## config.mk

```make
export PLATFORM = ihp-sg13g2
export DESIGN_NAME = uart_rx_fifo
export DESIGN_NICKNAME = d
export VERILOG_FILES = /design/src/rtl/uart_rx_fifo.sv
export SDC_FILE = /design/constraint.sdc
export NUM_CORES = 1
export LEC_CHECK = 0
export BUFFER_PORTS_ARGS = -buffer_cell sg13g2_buf_4
export CORE_MARGIN = 20
export CORE_UTILIZATION = 60
export CTS_CLUSTER_DIAMETER = 40
export DETAILED_ROUTE_END_ITERATION = 10
export PLACE_DENSITY = 0.89
export SYNTH_ARGS = -nofsm -noshare
export SYNTH_HDL_FRONTEND = slang
export SYNTH_SLANG_ARGS = --single-unit
```

## constraint.sdc

```tcl
create_clock -name clk -period 1.9 [get_ports clk]
set_clock_uncertainty 0.15 [all_clocks]
set_input_delay 0.38 -clock clk [delete_from_list [all_inputs] [get_ports clk]]
set_output_delay 0.38 -clock clk [all_outputs]
set_load 0.02 [all_outputs]
```

## src/rtl/uart_rx_fifo.sv

```systemverilog
// Receive-side FWFT FIFO behind the UART receiver. It captures a byte on each rising
// edge of the done level, once synchronized. It also reports level, full/empty, a sticky overrun and a threshold irq.
module uart_rx_fifo #(
  parameter int DATA_WIDTH = 8,
  parameter int DEPTH      = 8,
  parameter int THRESHOLD  = 4
) (
  input  logic                     clk,
  input  logic                     rst_n,
  input  logic [DATA_WIDTH-1:0]    rx_dataIn,
  input  logic                     rx_doneTick,
  input  logic                     rd_en,
  output logic [DATA_WIDTH-1:0]    rd_data,
  output logic                     empty,
  output logic                     full,
  output logic [$clog2(DEPTH):0]   count,
  output logic                     overrun,
  input  logic                     clr_overrun,
  output logic                     rx_irq
);
  localparam int AW = $clog2(DEPTH);
  localparam int CW = AW + 1;

  logic [DATA_WIDTH-1:0] mem [DEPTH];
  logic [AW-1:0]         wr_ptr, rd_ptr;
  logic                  sync1, sync2, sync3;
  logic                  wr_req, do_wr, do_rd;

  // sync3 lags sync2 so a long done level still yields a single write
  assign wr_req = sync2 & ~sync3;
  assign do_rd  = rd_en & ~empty;
  assign do_wr  = wr_req & (~full | rd_en);

  assign empty   = (count == '0);
  assign full    = (count == CW'(DEPTH));
  assign rx_irq  = (count >= CW'(THRESHOLD));
  assign rd_data = mem[rd_ptr];

  always_ff @(posedge clk) begin
    if (!rst_n) begin
      sync1   <= 1'b0;
      sync2   <= 1'b0;
      sync3   <= 1'b0;
      wr_ptr  <= '0;
      rd_ptr  <= '0;
      count   <= '0;
      overrun <= 1'b0;
    end else begin
      sync1 <= rx_doneTick;
      sync2 <= sync1;
      sync3 <= sync2;
      if (do_wr) wr_ptr <= wr_ptr + AW'(1);
      if (do_rd) rd_ptr <= rd_ptr + AW'(1);
      case ({do_wr, do_rd})
        2'b10:   count <= count + CW'(1);
        2'b01:   count <= count - CW'(1);
        default: count <= count;
      endcase
      // a dropped byte wins over a clear in the same cycle
      if (wr_req && full && !rd_en) overrun <= 1'b1;
      else if (clr_overrun)         overrun <= 1'b0;
    end
  end

  always_ff @(posedge clk) begin
    if (do_wr) mem[wr_ptr] <= rx_dataIn;
  end
endmodule

```

==> impl_metrics.ini, run 1 <==
[floorplan]
initial_core_util_pct = 62.8
coreArea_sq_um = 10800
rows = 27
die_h_um = 146
ioPinCount = 29
dieArea_sq_um = 21400
tapCellCount = 0
die_x_um = 146

[placed_design]
place_congestion = 0.507
port_buffers = 28
hpwl_um = 7410
place_ws_ns = 0.0765

[cells_and_area]
seqCellArea_sq_um = 3970
multi_input_area_sq_um = 2650
n_fill_cell = 424
n_antenna_cell = 0
synthToLayoutAreaGrowth_pct = 20.5
fin_nets = 395
drive_gt1_share_pct = 14.4

[worst_setup_path]
arrival_ns = 1.30
crit_fanout = 8
r2r_setup_slack_ns = 0.23
critical_path_class = reg2out
timing.rr.end = mem[6][3]
end_kind = primary output
ff2ff_path_depth = 4
crit-reg2reg-launch = count[3]
start_kind = flop
worstPathRequired_ns = 1.37

[synthesis]
yosysSeqAreaShare_pct = 58.4
yosys_warnings = 1
synth_cell_types = 32
synth_comb_area_leader = multiplexers
synth_mux_area_share_pct = 28.7
synth.top_cell.area_share_pct = 58.4
synth_compound_area_share_pct = 2.32
synthSimpleGateAreaFrac_pct = 6.91
synth.area.top_cells = dfrbpq_1 (58%), mux2_1 (20%), mux4_1 (9.0%)
synthXorXnorAreaFrac_pct = 1.07
yosysTopAreaCell = dfrbpq_1
synth-seq-cells = 81
syn-cell-area_sq_um = 6800
synthFlopType = dfrbpq_1
syn_avg_cell_area_sq_um = 26.4
syn_inst = 258

[cts]
clock_latency_ns = 0.33
h-tree-depth = 4
cts_tree = done
cts_root_buf = buf_4
path_clk_slew_ns = 0.04
holdBufCountCts = 0
ctsResizeCount = 0
clk_path_buf_depth = 2
cts_sinks = 81
cts_setup_buffers = 0
cts_buffers = 17

[drt]
dr.pass1.iters = 4
drt-initial-drc-count = 169
wirelength_um = 10300
avgRoutedWirePerCell_um = 26.0
viasPerCell = 5.78
vias = 2283
ant_nets = 0
route.detailed.drc = 0

[run_status]
violations = fanout limit
status = finished with violations

[grt]
grt-ovfl-total = 0
grt_start_max_net_pins = 17
grt_usage_pct = 6.92
grt_pass1_wl_um = 16400
antenna_found_initial = 0
grt_pass1_vias = 2458

[timing]
worstMarginPinSlew_ns = 0.718
grt_setup_unrepaired = true
hold_ws_ns = 0.0436
finalCritPeriodShare_pct = 96.2
timing_hold_violations_final = 0
post-route-min-period_ns = 1.83
max_slew_margin_pct = 71.4
setup_ws_ns = 0.0730
slew_violations = 0
drv_fanout = 1
final-setup-viol-count = 0
max_freq_mhz = 547

[power_and_ir_drop]
p_leak_nw = 220
power_density_nw_per_um2 = 494
irDropWorstVdd_uv = 2360

[worst_hold_path]
hold_end = sync1
holdCritStartpoint = rx_doneTick
min-delay-path-class = in2reg
whs_path_depth = 2

[flow_run]
drv_cap = 0
metrics by stage:
stage	power [mW]	utilization, %	cell area (sq um)	setup TNS [ns]	cells
after global placement	2.94	71.3	7720	0	363
after global routing	4.17	75.6	8190	-0.00116	395
final	4.04	75.6	8190	0	395
after floorplan	2.78	-	7380	0	338
after detailed placement	2.95	71.3	7720	0	363
after CTS	4.07	75.6	8190	0	395
layout by cell type, fill, tap and decap left out, types with 5 or more instances in the layout:
cell type  Yosys  routed
nand3_1        5       5
tiehi          1      81
inv_1          6      21
nor2_1        13      13
mux2_1        74      74
buf_8          1      16
mux4_1        16      16
a21oi_1        5       5
dfrbpq_1      81      81
and2_1         7       7
buf_4          4      29
buf_1          4       7
per-layer routing:
layer,vias to the layer above,global-route usage (%),routed length (um)
Metal5,-,0,0
Metal4,0,0.345,348
Metal3,59,10.5,4400
Metal2,1019,17.8,5520
Metal1,1205,-,-
power by group:
group / total, mW / internal, mW / switching, mW
clock: 1.11 / 0.658 / 0.455
combinational: 0.436 / 0.240 / 0.196
sequential: 2.49 / 2.45 / 0.0455
worst max path at each step:
stage	startpoint	endpoint	slack (ns)	depth (start not counted)
6_report	flop	rd_data[2]	0.07	4
5_1_grt	flop	rd_data[0]	-0.001	4
4_1_cts	flop	rd_data[1]	0.05	4
3_5_place_dp	rd_en	mem[6][3]	0.08	5
3_3_place_gp	rd_en	mem[6][7]	0.12	5
2_1_floorplan	flop	rd_data[0]	0.44	4
worst max-delay path, stage by stage (launching register included):
cell and delay (ns):
dfrbpq_1 0.22, buf_2 0.24, mux4_1 0.29, mux2_1 0.12
buf_4 0.09
flip-flops by register name (all words and copies together) (netlist names), named ones only:
signal   flops
rd_ptr       3
sync1        1
wr_ptr       3
sync2        1
count        4
sync3        1
overrun      1
mem         64
kinds of logic (layout without fill, tap and decap cells):
kind of cell | Yosys count | after routing
multiplexers | 90 | 90
AND/OR/NAND/NOR | 49 | 49
AO/OA/AOI/OAI | 14 | 14
flip-flops | 81 | 81
buffers and inverters | 18 | 75
other | 1 | 81
XOR/XNOR | 5 | 5
Yosys cell counts (2+ instances only):
library cell  instances
a21o_1                2
a21oi_1               5
a21oi_2               2
a221oi_1              2
and2_1                7
buf_1                 4
buf_2                 3
buf_4                 4
dfrbpq_1             81
inv_1                 6
mux2_1               74
mux4_1               16
nand2_1               2
nand2_2               4
nand2b_1              3
nand3_1               5
nand3b_1              2
nand4_1               4
nor2_1               13
nor2b_1               2
nor3_2                2
o21ai_1               2
xnor2_1               3
xor2_1                2
final cells by class:
type,instances,area share [%]
multi-input cells,158,32.4
inverters,6,0.399
repair buffers,37,5.80
flip-flops and latches,81,48.4
clock buffers,17,4.79
tie cells,81,7.18
clock inverters,15,0.997
Power figures use the tool's default switching activity.
==> inputs of run 2 (changes only) <==
==> constraint.sdc (replaced) <==
create_clock -name clk -period 1.9 [get_ports clk]
set_clock_uncertainty 0.15 [all_clocks]
set_input_delay 0.19 -clock clk [delete_from_list [all_inputs] [get_ports clk]]
set_output_delay 0.19 -clock clk [all_outputs]
set_load 0.02 [all_outputs]
==> impl_metrics.ini, run 2 (synthesized netlist as in run 1, its figures left out) <==
[worst_setup_path]
start_kind = flop
end_kind = primary output
worstPathRequired_ns = 1.56
crit_fanout = 8
arrival_ns = 1.34
critical_path_class = reg2out

[power_and_ir_drop]
power_density_nw_per_um2 = 481
combPwrFrac_pct = 11.2
p_total_mw = 4.05
irDropWorstVdd_uv = 6150
p_leak_nw = 214
internal_power_mw = 3.36
p_switching_mw = 0.686
clkPwrFrac_pct = 27.3
swShare_pct = 16.9
power.share.sequential_pct = 61.5

[worst_hold_path]
min-delay-path-class = reg2reg

[grt]
grt_usage_pct = 6.71
antenna_found_initial = 0
grt-ovfl-total = 0
grt_start_max_net_pins = 17
grt_pass1_wl_um = 15900
grt_pass1_vias = 2470

[drt]
vias = 2285
wirelength_um = 10200
ant_nets = 0
drt-initial-drc-count = 99
avgRoutedWirePerCell_um = 25.0
route.detailed.drc = 0
viasPerCell = 5.59
dr.pass1.iters = 4

[timing]
slew_violations = 0
max_slew_margin_pct = 72.3
max_freq_mhz = 595
worstMarginPinSlew_ns = 0.694
finalCritPeriodShare_pct = 88.4
fin_setup_tns_ns = 0
drv_fanout = 1
grt_setup_unrepaired = false
timing_hold_violations_final = 0
post-route-min-period_ns = 1.68
final-setup-viol-count = 0

[cts]
clock_latency_ns = 0.33
cts_tree = done
ctsResizeCount = 0
path_clk_slew_ns = 0.03
cts_sinks = 81
cts_buffers = 17
cts_root_buf = buf_4
holdBufCountCts = 14
clk_path_buf_depth = 2
h-tree-depth = 4
cts_setup_buffers = 0

[cells_and_area]
n_antenna_cell = 0
fin_nets = 409
largest_reg_flops = 64
drive_gt1_share_pct = 13.9
reg_top3 = mem: 64 flops, count: 4 flops
largest_register = mem
synthToLayoutAreaGrowth_pct = 23.8
n_fill_cell = 385
final_cell_mix = dfrbpq_1 (81), tiehi (81), mux2_1 (74), buf_4 (29), inv_1 (21)
finish.utilization_pct = 77.8

[floorplan]
die_x_um = 146
die_h_um = 146
dieArea_sq_um = 21400
rows = 27
ioPinCount = 29
tapCellCount = 0
coreArea_sq_um = 10800
initial_core_util_pct = 62.8

[run_status]
status = finished with violations
violations = fanout limit

[placed_design]
place_congestion = 0.503
hpwl_um = 7490
port_buffers = 28

[flow_run]
drv_cap = 0
[run 2: changes by cell type in the layout (fill, tap and decap cells not counted), sizes merged]
cell         delta
dlygate4sd3    +14
[run 2: final timing paths]
check	to	startpoint	slack, ns	cells after the start
hold reg to reg	sync2	sync1	0.13	1
setup / recovery	rd_data[0]	flop	0.22	4
hold / removal	sync2	sync1	0.13	1
setup reg to reg	mem[6][4]	count[3]	0.24	4
[run 2: power by group through the flow]
stage | Sequential (mW) | Clock [mW] | Combinational (mW)
2_1_floorplan | 2.51 | 0 | 0.278
5_1_grt | 2.50 | 1.18 | 0.493
6_report | 2.49 | 1.10 | 0.454
4_1_cts | 2.49 | 1.12 | 0.456
3_5_place_dp | 2.52 | 0 | 0.433
3_3_place_gp | 2.51 | 0 | 0.429
[run 2: area by class of cell]
type | count | area, sq um | share of cell area (%)
sequential | 81 | 3970 | 47.1
clock buffer | 17 | 392 | 4.66
clock inverter | 15 | 81.6 | 0.970
timing repair buffer | 51 | 704 | 8.36
tie | 81 | 588 | 6.98
inverter | 6 | 32.7 | 0.388
multi-input combinational | 158 | 2650 | 31.5
[run 2: routing by layer]
layer   GRT usage [%]  up-vias  wire length (um)
Metal3           10.5       28              4440
Metal1              -     1234                 -
Metal5              0        -                 0
Metal4          0.151        0               246
Metal2           17.0     1023              5520
[run 2: critical path, stage by stage, from the launching register on]
cell,delay (ns)
dfrbpq_1,0.25
buf_2,0.26
mux4_1,0.29
mux2_1,0.12
buf_4,0.09
[run 2: through the flow]
step | hold WS [ns] | std cells | setup WS [ns] | area [sq um]
floorplan | 0.0986 | 338 | 0.624 | 7380
global placement | 0.112 | 363 | 0.266 | 7720
finish | 0.128 | 409 | 0.221 | 8420
global route | 0.143 | 409 | 0.110 | 8420
detailed placement | 0.125 | 363 | 0.243 | 7720
CTS | 0.134 | 409 | 0.196 | 8420
